===== config.mk =====
export PLATFORM = ihp-sg13g2
export DESIGN_NAME = csi2_lane_ctrl
export DESIGN_NICKNAME = d
export VERILOG_FILES = /design/src/rtl/csi2_pkg.sv /design/src/rtl/csi2_byte_counter.sv /design/src/rtl/csi2_lane_ctrl.sv
export SDC_FILE = /design/constraint.sdc
export NUM_CORES = 1
export LEC_CHECK = 0
export ABC_AREA = 1
export BUFFER_PORTS_ARGS = -buffer_cell sg13g2_buf_2
export CORE_ASPECT_RATIO = 2
export CORE_UTILIZATION = 51
export DETAILED_ROUTE_END_ITERATION = 16
export GPL_TIMING_DRIVEN = 0
export PLACE_DENSITY = 0.76
export SLEW_MARGIN = 20
export SYNTH_ARGS = -nofsm -noshare
export SYNTH_HDL_FRONTEND = slang
export SYNTH_SLANG_ARGS = --single-unit

===== constraint.sdc =====
create_clock -name clk_i -period 1.75 [get_ports clk_i]
set_input_delay 0.2625 -clock clk_i [delete_from_list [all_inputs] [get_ports clk_i]]
set_output_delay 0.2625 -clock clk_i [all_outputs]
set_load 0.02 [all_outputs]

===== src/rtl/csi2_pkg.sv =====
// +----------------------------------------------------------------------+
// | csi2_pkg: shared states, error codes and DI threshold for CSI-2 lane |
// | Rev 1.0                                                              |
// +----------------------------------------------------------------------+
`default_nettype none

package csi2_pkg;

  typedef enum logic [2:0] {
    ST_IDLE      = 3'd0,
    ST_WAIT_SYNC = 3'd1,
    ST_HEADER    = 3'd2,
    ST_PAYLOAD   = 3'd3,
    ST_FOOTER    = 3'd4,
    ST_DONE      = 3'd5
  } lane_state_e;

  localparam logic [1:0]  c_err_none         = 2'd0;
  localparam logic [1:0]  c_err_sync_timeout = 2'd1;
  localparam logic [1:0]  c_err_length       = 2'd2;
  localparam logic [1:0]  c_err_hs_drop      = 2'd3;

  // Data types below this value carry no payload (short packets)
  localparam logic [5:0]  c_long_di_min      = 6'h10;
  localparam logic [15:0] c_footer_bytes     = 16'd2;

  function automatic logic is_short_pkt(input logic [7:0] di);
    return (di[5:0] < c_long_di_min);
  endfunction

endpackage

`default_nettype wire


===== src/rtl/csi2_byte_counter.sv =====
// +----------------------------------------------------------------------+
// | csi2_byte_counter: loadable down-counter of valid bytes, zero flag   |
// | Rev 1.0                                                              |
// +----------------------------------------------------------------------+
`default_nettype none

module csi2_byte_counter (
  input  logic        clk_i,
  input  logic        rst_n_i,
  input  logic        load_i,
  input  logic [15:0] load_val_i,
  input  logic        dec_i,
  output logic        zero_o
);

  logic [15:0] r_count;

  // Saturates at zero so a stray decrement can never wrap the count
  always_ff @(posedge clk_i or negedge rst_n_i) begin
    if (!rst_n_i) begin
      r_count <= '0;
    end else if (load_i) begin
      r_count <= load_val_i;
    end else if (dec_i && (r_count != 16'd0)) begin
      r_count <= r_count - 16'd1;
    end
  end

  assign zero_o = (r_count == 16'd0);

endmodule

`default_nettype wire


===== src/rtl/csi2_lane_ctrl.sv =====
// +----------------------------------------------------------------------+
// | csi2_lane_ctrl: CSI-2 lane packet FSM (sync, header, payload, CRC)   |
// | Rev 1.0                                                              |
// +----------------------------------------------------------------------+
`default_nettype none

module csi2_lane_ctrl
  import csi2_pkg::*;
#(
  parameter int unsigned SYNC_TIMEOUT = 1023,
  parameter logic [15:0] MAX_WC       = 16'hFFFF
) (
  input  logic        clk_i,
  input  logic        rst_n_i,
  input  logic        hs_active_i,
  input  logic        aligned_valid_i,
  input  logic [7:0]  aligned_byte_i,
  output logic        align_enable_o,
  output logic        wait_for_sync_o,
  output logic        packet_done_o,
  output logic        hdr_valid_o,
  output logic [7:0]  hdr_di_o,
  output logic [15:0] hdr_wc_o,
  output logic [7:0]  hdr_ecc_o,
  output logic        payload_valid_o,
  output logic [7:0]  payload_byte_o,
  output logic        payload_last_o,
  output logic [1:0]  err_o
);

  localparam int unsigned c_sync_w = (SYNC_TIMEOUT > 1) ? $clog2(SYNC_TIMEOUT) : 1;

  lane_state_e         r_state;
  lane_state_e         w_next;
  logic [c_sync_w-1:0] r_sync_cnt;
  logic [1:0]          r_hdr_idx;
  logic [7:0]          r_hdr_di;
  logic [15:0]         r_hdr_wc;
  logic [7:0]          r_hdr_ecc;
  logic                r_hdr_valid;
  logic                r_pl_valid;
  logic [7:0]          r_pl_byte;
  logic                r_pl_last;
  logic                r_done;
  logic [1:0]          r_err;

  logic                w_byte_ok;
  logic                w_sync_expired;
  logic                w_err_load;
  logic [1:0]          w_err_code;
  logic                w_cnt_load;
  logic [15:0]         w_cnt_val;
  logic                w_cnt_dec;
  logic                w_cnt_zero;

  assign w_byte_ok      = aligned_valid_i & hs_active_i;
  assign w_sync_expired = (r_sync_cnt == c_sync_w'(SYNC_TIMEOUT - 1));

  // Counter holds "bytes remaining minus one", so zero marks the final byte
  csi2_byte_counter u_byte_counter (
    .clk_i      (clk_i),
    .rst_n_i    (rst_n_i),
    .load_i     (w_cnt_load),
    .load_val_i (w_cnt_val),
    .dec_i      (w_cnt_dec),
    .zero_o     (w_cnt_zero)
  );

  always_ff @(posedge clk_i or negedge rst_n_i) begin
    if (!rst_n_i) begin
      r_state <= ST_IDLE;
    end else begin
      r_state <= w_next;
    end
  end

  always_comb begin
    w_next     = r_state;
    w_err_load = 1'b0;
    w_err_code = c_err_none;
    w_cnt_load = 1'b0;
    w_cnt_val  = '0;
    w_cnt_dec  = 1'b0;
    unique case (r_state)
      ST_IDLE: begin
        if (hs_active_i) w_next = ST_WAIT_SYNC;
      end
      ST_WAIT_SYNC: begin
        if (aligned_valid_i) begin
          w_next = ST_HEADER;
        end else if (w_sync_expired) begin
          w_next     = ST_DONE;
          w_err_load = 1'b1;
          w_err_code = c_err_sync_timeout;
        end
      end
      ST_HEADER: begin
        if (!hs_active_i) begin
          w_next     = ST_DONE;
          w_err_load = 1'b1;
          w_err_code = c_err_hs_drop;
        end else if (aligned_valid_i && (r_hdr_idx == 2'd3)) begin
          // DI and both WC bytes are already registered when ECC arrives
          if (is_short_pkt(r_hdr_di)) begin
            w_next = ST_DONE;
          end else if (r_hdr_wc > MAX_WC) begin
            w_next     = ST_DONE;
            w_err_load = 1'b1;
            w_err_code = c_err_length;
          end else if (r_hdr_wc == 16'd0) begin
            w_next     = ST_FOOTER;
            w_cnt_load = 1'b1;
            w_cnt_val  = c_footer_bytes - 16'd1;
          end else begin
            w_next     = ST_PAYLOAD;
            w_cnt_load = 1'b1;
            w_cnt_val  = r_hdr_wc - 16'd1;
          end
        end
      end
      ST_PAYLOAD: begin
        if (!hs_active_i) begin
          w_next     = ST_DONE;
          w_err_load = 1'b1;
          w_err_code = c_err_hs_drop;
        end else if (aligned_valid_i) begin
          w_cnt_dec = 1'b1;
          if (w_cnt_zero) begin
            w_next     = ST_FOOTER;
            w_cnt_load = 1'b1;
            w_cnt_val  = c_footer_bytes - 16'd1;
          end
        end
      end
      ST_FOOTER: begin
        if (!hs_active_i) begin
          w_next     = ST_DONE;
          w_err_load = 1'b1;
          w_err_code = c_err_hs_drop;
        end else if (aligned_valid_i) begin
          w_cnt_dec = 1'b1;
          if (w_cnt_zero) w_next = ST_DONE;
        end
      end
      ST_DONE: begin
        if (!hs_active_i) w_next = ST_IDLE;
      end
      default: begin
        w_next = ST_IDLE;
      end
    endcase
  end

  always_ff @(posedge clk_i or negedge rst_n_i) begin
    if (!rst_n_i) begin
      r_sync_cnt <= '0;
      r_hdr_idx  <= '0;
    end else begin
      if (r_state == ST_WAIT_SYNC) r_sync_cnt <= r_sync_cnt + c_sync_w'(1);
      else                         r_sync_cnt <= '0;
      if (r_state != ST_HEADER)    r_hdr_idx  <= '0;
      else if (w_byte_ok)          r_hdr_idx  <= r_hdr_idx + 2'd1;
    end
  end

  always_ff @(posedge clk_i or negedge rst_n_i) begin
    if (!rst_n_i) begin
      r_hdr_di  <= '0;
      r_hdr_wc  <= '0;
      r_hdr_ecc <= '0;
    end else if ((r_state == ST_HEADER) && w_byte_ok) begin
      unique case (r_hdr_idx)
        2'd0:    r_hdr_di       <= aligned_byte_i;
        2'd1:    r_hdr_wc[7:0]  <= aligned_byte_i;
        2'd2:    r_hdr_wc[15:8] <= aligned_byte_i;
        default: r_hdr_ecc      <= aligned_byte_i;
      endcase
    end
  end

  always_ff @(posedge clk_i or negedge rst_n_i) begin
    if (!rst_n_i) begin
      r_hdr_valid <= 1'b0;
      r_pl_valid  <= 1'b0;
      r_pl_byte   <= '0;
      r_pl_last   <= 1'b0;
      r_done      <= 1'b0;
      r_err       <= c_err_none;
    end else begin
      r_hdr_valid <= (r_state == ST_HEADER) && w_byte_ok && (r_hdr_idx == 2'd3);
      r_pl_valid  <= (r_state == ST_PAYLOAD) && w_byte_ok;
      r_pl_last   <= (r_state == ST_PAYLOAD) && w_byte_ok && w_cnt_zero;
      if ((r_state == ST_PAYLOAD) && w_byte_ok) r_pl_byte <= aligned_byte_i;
      r_done      <= (w_next == ST_DONE) && (r_state != ST_DONE);
      if ((w_next == ST_WAIT_SYNC) && (r_state != ST_WAIT_SYNC)) r_err <= c_err_none;
      else if (w_err_load)                                       r_err <= w_err_code;
    end
  end

  assign align_enable_o  = (r_state != ST_IDLE);
  assign wait_for_sync_o = (r_state == ST_WAIT_SYNC);
  assign packet_done_o   = r_done;
  assign hdr_valid_o     = r_hdr_valid;
  assign hdr_di_o        = r_hdr_di;
  assign hdr_wc_o        = r_hdr_wc;
  assign hdr_ecc_o       = r_hdr_ecc;
  assign payload_valid_o = r_pl_valid;
  assign payload_byte_o  = r_pl_byte;
  assign payload_last_o  = r_pl_last;
  assign err_o           = r_err;

endmodule

`default_nettype wire


# Yosys cells after proc, flatten, opt, wreduce, memory -nomap -nowiden
# Index checks and enable logic that the tools add are counted.
# W data, S select, Z words.
classes:
  n_eq_ne: 14
  n_addsub: 4
  bitwise: 2
  muxes: 48
  order_cmp: 1
  n_reduce_logical: 24
ops:
  columns: ["operator", "n"]
  rows:
  - ["$mux W16", 6]
  - ["$mux W3", 14]
  - ["$logic_not A16 Y1", 2]
  - ["$pmux W16 S2", 1]
  - ["$sub A16 B1 Y16 const B", 2]
  - ["$pmux W3 S6", 1]
  - ["$mux W1", 17]
  - ["$reduce_bool A16 Y1", 1]
  - ["$add A10 B1 Y10 const B", 1]
  - ["$eq A10 B10 Y1 const B", 1]
  - ["$mux W10", 1]
  - ["$mux W2", 5]
  - ["$eq A3 B3 Y1 const B", 3]
  - ["$logic_and A1 B1 Y1", 8]
  - ["$reduce_and A2 Y1", 4]
  - ["$eq A3 B1 Y1 const B", 2]
  - ["$eq A3 B2 Y1 const B", 2]
  - ["$lt A6 B5 Y1 const B", 1]
  - ["$reduce_bool A2 Y1", 3]
  - ["$reduce_or A3 Y1", 2]
  - ["$eq A2 B2 Y1 const B", 2]
  - ["$pmux W1 S2", 2]
  - ["$pmux W2 S2", 1]
  - ["$logic_not A3 Y1", 1]
  - ["other kinds (10)", 10]
word_totals:
  elab_cells: 107
  register_bits: 77
  output_inout_bits: 48
  inputBits: 12

# Depth between registers and ports, before layout
# Gate-level depths: netlist of the first run.
depth:
  ltp_word: 9
  ltp_mapped: 13
  depth_no_buf: 13

# Modules after synthesis
# A second synthesis of the first run with hierarchy kept.
unflattened:
  hier_cells: 496
  area_unflattened_um2: 7145.1
by_module_without_submodules:
  columns: ["module", "instances", "seq_area_each_um2", "cells_per_inst", "area_each_um2"]
  rows:
  - ["csi2_lane_ctrl", 1, 2988.3, 336, 5162.0]
  - ["csi2_byte_counter", 1, 783.8, 160, 1983.1]

# Least setup slack after synthesis of the first run
# No wires, ideal clock.
synth_timing:
  kind: "reg2reg"
  start: "register r_hdr_wc[0] (netlist: hdr_wc_o[0])"
  end: "register u_byte_counter.r_count[11]"
  path_stages_with_launch: 14
  t_arrival_ps: 1544
  setup_ps: 119
  required_time_ps: 1631
  synth_period_minus_slack_ps: 1663
  n_path_buf: 1
  slack_ps: 87
  path_cell_list: "dfrbpq_1 > nor2_1 > nand4_1 > nor3_2 > nand4_1 > nor2_1 > nand3_1 > nand2_1 > nor2_1 > buf_4 > nand2_1 > nand2_1 > nand2_1 > nand2_1"
synth_between:
  elab_chain_cells: 7
  elab_cells_between_ends: 8
  classes_between: "1 x add/sub; 6 x mux; 1 x reduce/logical"
synth_rtl:
  columns: ["element", "line", "source"]
  rows:
  - ["from (decl)", "csi2_lane_ctrl.sv:38", "logic [15:0] r_hdr_wc;"]
  - ["from (signal assigned)", "csi2_lane_ctrl.sv:174", "2'd1: r_hdr_wc[7:0] <= aligned_byte_i;"]
  - ["$sub A16 B1 Y16 / $logic_not A16 Y1 (equally long branches)", "csi2_lane_ctrl.sv:117, csi2_lane_ctrl.sv:110", null]
  - ["$mux W16 (*)", "csi2_lane_ctrl.sv:110", "end else if (r_hdr_wc == 16'd0) begin"]
  - ["$mux W16 (*)", "csi2_lane_ctrl.sv:104", "if (is_short_pkt(r_hdr_di)) begin"]
  - ["$mux W16 (*)", "csi2_lane_ctrl.sv:102", "end else if (aligned_valid_i && (r_hdr_idx == 2'd3)) begin"]
  - ["$mux W16 (*)", "csi2_lane_ctrl.sv:98", "if (!hs_active_i) begin"]
  - ["$pmux W16 S2 (*)", "csi2_lane_ctrl.sv:84", "unique case (r_state)"]
  - ["$mux W16 (*)", "csi2_byte_counter.sv:22", "end else if (load_i) begin"]
  - ["to (signal assigned)", "csi2_byte_counter.sv:23", "r_count <= load_val_i;"]
  - ["to (signal assigned)", "csi2_byte_counter.sv:25", "r_count <= r_count - 16'd1;"]
  - ["to (decl)", "csi2_byte_counter.sv:16", "logic [15:0] r_count;"]
# Every way passes the cells marked *; elsewhere a longest branch is shown, timed or not.
# A chain may end at the register's enable or synchronous reset.

# Worst setup path in the final report of the first run
layout_timing:
  start: "register u_byte_counter.r_count[0]"
  end: "register u_byte_counter.r_count[6]"
layout_between:
  elab_chain_cells: 6
  elab_cells_between_ends: 11
  classes_between: "1 x add/sub; 6 x mux; 4 x reduce/logical"
layout_rtl:
  columns: ["element"]
  rows:
  - ["parallel branches: the longest is 6 deep, another holds $sub A16 B1 Y16"]
# Several ways; the timed one is not identified. The select of a mux whose other input is x is not followed.

==> results of run 1 <==
## layer usage
layer | global-route usage, % | share of wire [%] | vias to the layer above
Metal3 | 11.02 | 37 | 117
Metal1 | - | - | 1799
Metal2 | 25.82 | 59 | 1574
Metal4 | 0.2064 | 4.5 | 0
Metal5 | 0 | 0 | -
## power breakdown
part           internal, mW  total, mW  switching (mW)
logic                 0.598       1.40           0.803
registers              2.94       3.12           0.183
clock network          1.37       1.94           0.564
## synth_stat cells, types with 2 or more instances
master / n / area share (%)
buf_1: 7 / 0.74
nand2b_1: 5 / 0.66
nor2_1: 47 / 5.0
o21ai_1: 37 / 4.9
nor3_2: 2 / 0.47
nor3_1: 17 / 2.2
xor2_1: 2 / 0.42
nand4_1: 5 / 0.79
nand2_1: 119 / 13
nand3_1: 28 / 3.7
nor2b_1: 4 / 0.53
inv_1: 52 / 4.1
dfrbpq_1: 77 / 55
a21oi_1: 24 / 3.2
xnor2_1: 15 / 3.2
## sequential cells by signal, summed over array words and instances, names as in the netlist
register / cells
err_o: 2
payload_byte_o: 8
u_byte_counter.r_count: 16
r_state: 3
hdr_di_o: 8
r_hdr_idx: 2
payload_last_o: 1
hdr_wc_o: 16
r_sync_cnt: 10
hdr_valid_o: 1
packet_done_o: 1
hdr_ecc_o: 8
payload_valid_o: 1
## final timing paths
check	endpoint	slack, ns	depth (start not counted)
worst min register to register	r_sync_cnt[0]	0.29	1
worst min-delay path	r_state[1]	0.20	3
worst max-delay path	u_byte_counter.r_count[6]	0.13	15
max in group asynchronous	hdr_wc_o[15]	0.87	4
min in group asynchronous	u_byte_counter.r_count[8]	0.29	2
worst max register to register	u_byte_counter.r_count[6]	0.13	15
## through the flow
step / worst slack (ns) / util (%) / TNS [ns]
final: 0.1269 / 65.61 / 0
after global placement: -0.3469 / 55.99 / -5.012
after detailed placement: -0.5652 / 57.36 / -8.425
after CTS: 0.003277 / 64.12 / 0
after floorplan: 0.08736 / - / 0
after global routing: -0.007489 / 65.61 / -0.009894
## cells by family after synthesis
kind of cell    Yosys count  share of synthesized area [%]
simple gates            235                          27.41
compound gates           64                          8.583
buf+inv                  63                          5.687
xor+xnor                 17                          3.581
flops                    77                          54.74
## area by class of cell
class                   count  area, µm²
multi-input cells         316       2785
clock inverters             3      16.33
plain buffers              10      97.98
inverters                  53      293.9
repair buffers            112      979.8
fillers                   650       4561
flip-flops and latches     77       3779
clock buffers              17      749.3
## cell usage in the layout (no fill, tap or decap), types with 2 or more instances in the layout
| cell type | netlist | routed |
|---|---|---|
| nand2b_1 | 5 | 5 |
| buf_16 | 0 | 16 |
| nor2_2 | 1 | 6 |
| buf_2 | 1 | 63 |
| nor3_2 | 2 | 5 |
| nand3_1 | 28 | 28 |
| dfrbpq_2 | 0 | 4 |
| nor3_1 | 17 | 14 |
| nor2b_1 | 4 | 4 |
| nand2_2 | 0 | 5 |
| o21ai_1 | 37 | 37 |
| dfrbpq_1 | 77 | 73 |
| nor2_1 | 47 | 42 |
| a21oi_1 | 24 | 24 |
| inv_1 | 52 | 55 |
| nand4_1 | 5 | 5 |
| buf_4 | 1 | 4 |
| xnor2_1 | 15 | 15 |
| nand2_1 | 119 | 114 |
| buf_8 | 1 | 4 |
| buf_1 | 7 | 52 |
| xor2_1 | 2 | 2 |
## critical path: stages (launching register included)
cell      delay (ns)
dfrbpq_2        0.19
nor2_2          0.08
nand4_1         0.11
buf_2           0.11
nor3_2          0.09
nand4_1         0.10
buf_2           0.11
nor4_2          0.13
buf_2           0.14
a21oi_2         0.08
nand2b_2        0.07
buf_4           0.10
inv_4           0.03
buf_8           0.08
nand2_1         0.04
nand2_1         0.05
## timing repair
action / in CTS / in global routing
pin swaps: 10 / 12
hold buffers: 0 / 0
setup endpoints to repair: 22 / 50
gates resized for setup: 13 / 14
setup buffers: 12 / 16
==> flow_summary.yaml, run 1 <==
run:
  maxCapViolations: 0
synth:
  yosysSeqAreaShare_pct: 54.74
  syn_inst: 456
  syn_avg_cell_area_um2: 15.11
  ys_seq_elements: 77
  syn-cell-area_mm2: 0.006891
  synth_ff_type: "dfrbpq_1"
  ys_warn_count: 1
  syn_nets: 468
  synth_cell_types: 30
worst_setup_path:
  worstPathRequired_ns: 1.93
  crit_fanout: 8
  worstPathArrival_ns: 1.80
  crit_type: "flop to flop"
  cp-start-kind: "flop"
  critPathLaunch: "u_byte_counter.r_count[0]"
  r2r-start: "u_byte_counter.r_count[0]"
  end_kind: "flop"
power:
  p_leak_nw: 347.3
  total_power_mw: 6.456
  powerDensity_mw_per_mm2: 741.9
  ir_drop_v: 0.007693
timing:
  hold_viol_final: 0
  worst_slew_pin_slew_ns: 0.3279
  fin_hold_ws_ns: 0.1960
  max_slew_margin_pct: 86.92
  min_period_ns: 1.623
  setup_violations: 0
  drv_fanout: 1
  fmax_mhz: 616.1
  clock_skew_ns: 0.008079
  fin_crit_sh_pct: 92.75
  maxSlewViolCount: 0
  rsz0062_at_grt: "yes"
place:
  dpl_cell_area_mm2: 0.007608
  post-dp-hpwl_mm: 10.60
  place.gp.congestion: 0.5060
  port_buffers: 59
  placed_cells: 540
run_status:
  status: "complete, but fails checks"
  failed_checks: "max-fanout violations"
clocking:
  h-tree-depth: 4
  clk_path_buf_depth: 2
  worstSkewPairLatency_ns: 0.30
  cts_buffers: 17
  clkTransAtPathRegs_ns: 0.03
  clock-sinks: 77
  cts_tree: "built"
  clockRootBuffer: "buf_8"
finish:
  fin_cells: 588
  nets: 599
  num_antenna_cells: 0
  stdcell_area_mm2: 0.008702
  drive_above_1_share_pct: 19.05
  area_growth_pct: 26.28
global_routing:
  grt_pass1_vias: 3377
  grt_overflow_total: 0
  track_usage_pct: 8.735
  grt_pass1_wl_mm: 22.03
  antenna_found_initial: 0
  grt_max_degree: 17
routing:
  wire_per_inst_um: 23.83
  firstDrtPassIters: 4
  vias: 3490
  antenna_left: 0
  drt-vias-per-instance: 5.935
  wl_metal3_mm: 5.165
  route.final.wire_length_mm: 14.01
  drt-initial-drc-count: 218
  drc_errors: 0
  metal4_length_um: 629
  wl_metal2_mm: 8.218
floorplan:
  taps: 0
  core_area_mm2: 0.01326
  die_h_um: 199.4
  num_io_pins: 60
  dieArea_mm2: 0.02337
  initial_core_util_pct: 51.96
  num_rows: 43
  die_w_um: 117.2
hold_path:
  hp-class: "input pin to flop"
  min_from: "hs_active_i"
No activity file was read; power rests on OpenSTA's default activity.
==> run 2: changes to the inputs <==
CORE_UTILIZATION = 40   (was 51)
PLACE_DENSITY = 0.62   (was 0.76)
==> run 2 against run 1 <==
Net effect: critical endpoint is now u_byte_counter.r_count[11]; die area increased by 21%; the flow still finishes with violations (max-fanout violations); critical path type unchanged; setup slack got worse by 0.015 ns; first-iteration DRC count decreased by 2.8%; highest routed layer unchanged; routed wire length increased by 5.6%.
==> flow_summary.yaml, run 2 (synthesis results as in run 1) <==
run_status:
  status: "complete, but fails checks"
  failed_checks: "max-fanout violations"
finish:
  final_common_cell: "nand2_1"
  drive_above_1_share_pct: 19.56
  num_antenna_cells: 0
  final_util_pct: 51.95
  area_growth_pct: 26.07
  nets: 599
  mostFrequentLayoutCells: "nand2_1, dfrbpq_1, buf_2"
timing:
  min_period_ns: 1.638
  fin_crit_sh_pct: 93.62
  setup_violations: 0
  worst_slew_pin_slew_ns: 0.2680
  max_slew_margin_pct: 89.31
  rsz0062_at_grt: "no"
  fin_hold_ws_ns: 0.2119
  maxSlewViolCount: 0
  clock_skew_ns: 0.008531
  hold_viol_final: 0
  drv_fanout: 1
  fmax_mhz: 610.4
clocking:
  clk_path_buf_depth: 2
  cts_buffers: 17
  h-tree-depth: 4
  clockRootBuffer: "buf_8"
  clock-sinks: 77
  worstSkewPairLatency_ns: 0.30
  cts_tree: "built"
  clkTransAtPathRegs_ns: 0.03
global_routing:
  grt_pass1_vias: 3455
  grt_max_degree: 17
  grt_pass1_wl_mm: 22.60
  antenna_found_initial: 0
  track_usage_pct: 7.438
  grt_overflow_total: 0
worst_setup_path:
  worstPathRequired_ns: 1.93
  end_kind: "flop"
  crit_fanout: 8
  crit_type: "flop to flop"
  r2r_slack_ns: 0.11
  cp-start-kind: "flop"
  worstPathArrival_ns: 1.82
  rr_worst_depth: 15
floorplan:
  die_w_um: 127.8
  taps: 0
  num_io_pins: 60
  dieArea_mm2: 0.02820
  core_area_mm2: 0.01672
  die_h_um: 220.6
  num_rows: 48
  initial_core_util_pct: 41.21
routing:
  drt-initial-drc-count: 212
  route.final.wire_length_mm: 14.80
  drc_errors: 0
  drt-vias-per-instance: 5.923
  wire_per_inst_um: 25.16
  firstDrtPassIters: 4
  vias: 3483
  antenna_left: 0
run:
  maxCapViolations: 0
power:
  total_power_mw: 6.461
  p_leak_nw: 553.4
  ir_drop_v: 0.01236
  powerDensity_mw_per_mm2: 743.7
hold_path:
  hp-class: "input pin to flop"
  whs_path_depth: 3
place:
  port_buffers: 59
  post-dp-hpwl_mm: 11.49
  place.gp.congestion: 0.5106
[run 2: cell types whose count changed in the layout (fill, tap and decap cells not counted)]
| cell | delta |
|---|---|
| nor3_1 | -2 |
| inv_1 | -2 |
| nand2_2 | -1 |
| inv_2 | +2 |
| nand2_1 | +1 |
| nor3_2 | +2 |
| buf_2 | +2 |
| buf_8 | -2 |
[run 2: layout make-up]
class | count | area, µm²
clock buffers | 17 | 749.3
multi-input cells | 316 | 2796
plain buffers | 10 | 97.98
inverters | 53 | 297.6
repair buffers | 112 | 950.7
fillers | 959 | 8034
clock inverters | 3 | 16.33
flip-flops and latches | 77 | 3779
[run 2: power breakdown]
part           switching (mW)  internal, mW
clock network           0.576          1.37
registers               0.182          2.94
logic                   0.801         0.593
[run 2: critical path, cell delays in order (launching register included)]
cell,delay [ns]
dfrbpq_2,0.20
nor2_2,0.08
nand4_1,0.09
buf_2,0.11
nor3_2,0.11
nand4_1,0.10
buf_2,0.11
nor4_2,0.17
buf_1,0.13
nand2_2,0.05
buf_2,0.08
buf_4,0.09
nand3_1,0.05
nand2_1,0.07
nand2_1,0.04
nand2_1,0.04
[run 2: final timing paths]
| check | start | endpoint |
|---|---|---|
| worst max-delay path | u_byte_counter.r_count[1] | u_byte_counter.r_count[11] |
| worst min-delay path | aligned_valid_i | r_state[1] |
| worst max register to register | u_byte_counter.r_count[1] | u_byte_counter.r_count[11] |
| worst min register to register | hdr_di_o[1] | hdr_di_o[1] |
| max in group asynchronous | rst_n_i | hdr_di_o[5] |
| min in group asynchronous | rst_n_i | u_byte_counter.r_count[9] |
[run 2: per-layer routing]
layer / global-route usage (%) / routed length, µm
Metal3: 9.943 / 5689
Metal4: 0.2947 / 804
Metal2: 20.66 / 8304
Metal5: 0 / 0
[run 2: stage by stage]
stage                     TNS, ns  instances  setup WS, ns  instance area (µm²)
after CTS                       0        576       0.01042                 8553
final                           0        588        0.1116                 8687
after global routing            0        588      0.007014                 8687
after floorplan                 0        456       0.08736                 6891
after global placement     -5.656        515       -0.3705                 7426
after detailed placement   -8.645        541       -0.5448                 7615
[run 2: what timing repair did]
| item | 4_1_cts | 5_1_grt |
|---|---|---|
| cloned | 0 | 0 |
| hold buffers | 0 | 0 |
| pin swaps | 10 | 16 |
| setup buffers | 16 | 13 |
| endpoints found under the setup margin | 27 | 36 |
| resized for setup | 17 | 11 |
==> run 3: changes to the inputs <==
PLACE_DENSITY = 0.63   (was 0.62)
==> run 3 against run 2 <==
Net effect: the flow still finishes with violations (max-fanout violations); combinational power rose by 6%; clock skew shrank 0.0016 ns; hold slack better by 0.0026 ns; final cell count rose by 0.85%; core utilization rose by 0.86 points; critical path depth unchanged; first-iteration DRC count decreased by 27%; global-route usage rose by 0.26 points.
==> flow_summary.yaml, run 3 (synthesis results as in run 1) <==
run_status:
  status: "complete, but fails checks"
  failed_checks: "max-fanout violations"
global_routing:
  antenna_found_initial: 0
  grt_overflow_total: 0
  grt_pass1_vias: 3482
  track_usage_pct: 7.699
  grt_pass1_wl_mm: 23.56
  grt_max_degree: 17
power:
  switching_share_pct: 24.45
  ir_drop_v: 0.01287
  combPwrFrac_pct: 22.6
  powerDensity_mw_per_mm2: 743.0
  switchingPower_mw: 1.604
  power.internal_mw: 4.957
  seqPwrFrac_pct: 47.6
  total_power_mw: 6.561
  p_clk_share_pct: 29.8
  p_leak_nw: 545.6
timing:
  hold_viol_final: 0
  worst_slew_pin_slew_ns: 0.3911
  fmax_mhz: 582.5
  maxSlewViolCount: 0
  setup_violations: 0
  clock_skew_ns: 0.006976
  fin_crit_sh_pct: 98.09
  rsz0062_at_grt: "yes"
  max_slew_margin_pct: 84.40
  setup_ws_ns: 0.03334
  min_period_ns: 1.717
  drv_fanout: 1
  setup_tns_ns: 0
  fin_hold_ws_ns: 0.2145
floorplan:
  taps: 0
  initial_core_util_pct: 41.21
  num_rows: 48
  num_io_pins: 60
  die_w_um: 127.8
  dieArea_mm2: 0.02820
  core_area_mm2: 0.01672
  die_h_um: 220.6
clocking:
  clk_path_buf_depth: 2
  clockRootBuffer: "buf_8"
  worstSkewPairLatency_ns: 0.30
  h-tree-depth: 4
  postCtsHoldBufs: 0
  cts_buffers: 17
  clkTransAtPathRegs_ns: 0.03
  clock-sinks: 77
  cts_tree: "built"
worst_setup_path:
  r2r-start: "u_byte_counter.r_count[2]"
  rr_worst_depth: 15
  r2r_end: "u_byte_counter.r_count[4]"
  end_kind: "flop"
  worstPathArrival_ns: 1.90
  crit_type: "flop to flop"
  crit_fanout: 8
  worstPathRequired_ns: 1.93
  r2r_slack_ns: 0.03
  cp-start-kind: "flop"
run:
  maxCapViolations: 0
routing:
  route.final.wire_length_mm: 15.56
  drc_errors: 0
  firstDrtPassIters: 4
  wire_per_inst_um: 26.24
  antenna_left: 0
  drt-vias-per-instance: 5.980
  vias: 3546
  drt-initial-drc-count: 155
place:
  port_buffers: 59
  placed_cells: 541
  place.gp.congestion: 0.5152
  dpl_cell_area_mm2: 0.007615
  post-dp-hpwl_mm: 11.73
  place_ws_ns: -0.5507
finish:
  fin_cells: 593
  nets: 604
  mostFrequentLayoutCells: "nand2_1, dfrbpq_1, buf_2"
  stdcell_area_mm2: 0.008831
  area_growth_pct: 28.15
  drive_above_1_share_pct: 19.73
  final_common_cell: "nand2_1"
  num_antenna_cells: 0
  final_util_pct: 52.81
  fillCellCount: 973
hold_path:
  min_to: "r_state[1]"
  min_from: "hs_active_i"
  hp-class: "input pin to flop"
  whs_path_depth: 3
run 3: area by class of cell:
| class | instances | area [µm²] | area share (%) |
|---|---|---|---|
| multi-input cells | 316 | 2792 | 31.62 |
| flip-flops and latches | 77 | 3779 | 42.80 |
| plain buffers | 10 | 97.98 | 1.110 |
| clock inverters | 3 | 16.33 | 0.1849 |
| repair buffers | 117 | 1092 | 12.37 |
| clock buffers | 17 | 749.3 | 8.486 |
| inverters | 53 | 303.0 | 3.431 |
run 3: critical path, stage by stage, from the launching register on:
cell and delay, ns:
dfrbpq_1 0.19, inv_2 0.05, nand4_1 0.12, buf_4 0.11, nor3_2 0.11, nand4_1 0.13, buf_4 0.12, nor4_2 0.15
buf_1 0.13, nor2b_2 0.04, nand2b_2 0.14, buf_8 0.11, inv_8 0.03, buf_16 0.07, nand2_1 0.05, nand2_1 0.04
run 3: power groups by stage:
stage | Sequential, mW | Clock [mW] | Combinational [mW]
after floorplan | 3.20 | 0 | 0.773
after global placement | 3.12 | 0 | 1.25
after detailed placement | 3.12 | 0 | 1.30
after CTS | 3.11 | 1.98 | 1.40
after global routing | 3.16 | 2.06 | 1.64
final | 3.12 | 1.96 | 1.48
run 3: worst max-delay path by stage:
stage,startpoint,to,slack (ns),cells after the start
finish,u_byte_counter.r_count[2],u_byte_counter.r_count[4],0.03,15
detailed placement,u_byte_counter.r_count[0],u_byte_counter.r_count[4],-0.55,11
global route,u_byte_counter.r_count[0],u_byte_counter.r_count[4],-0.11,15
global placement,u_byte_counter.r_count[0],u_byte_counter.r_count[5],-0.33,10
floorplan,hdr_wc_o[0],u_byte_counter.r_count[11],0.09,13
CTS,u_byte_counter.r_count[1],u_byte_counter.r_count[2],0.0006,15
run 3: repair_timing:
item / 4_1_cts / 5_1_grt
setup buffers: 19 / 13
pin swaps: 8 / 19
resized for setup: 14 / 23
endpoints found under the setup margin: 21 / 42
run 3: layer usage:
layer / part of all wire (%) / up-vias / global-route usage [%] / wire, µm
Metal1: - / 1806 / - / -
Metal4: 6.2 / 0 / 0.8350 / 969
Metal5: 0 / - / 0 / 0
Metal2: 57 / 1617 / 20.99 / 8796
Metal3: 37 / 123 / 10.19 / 5793
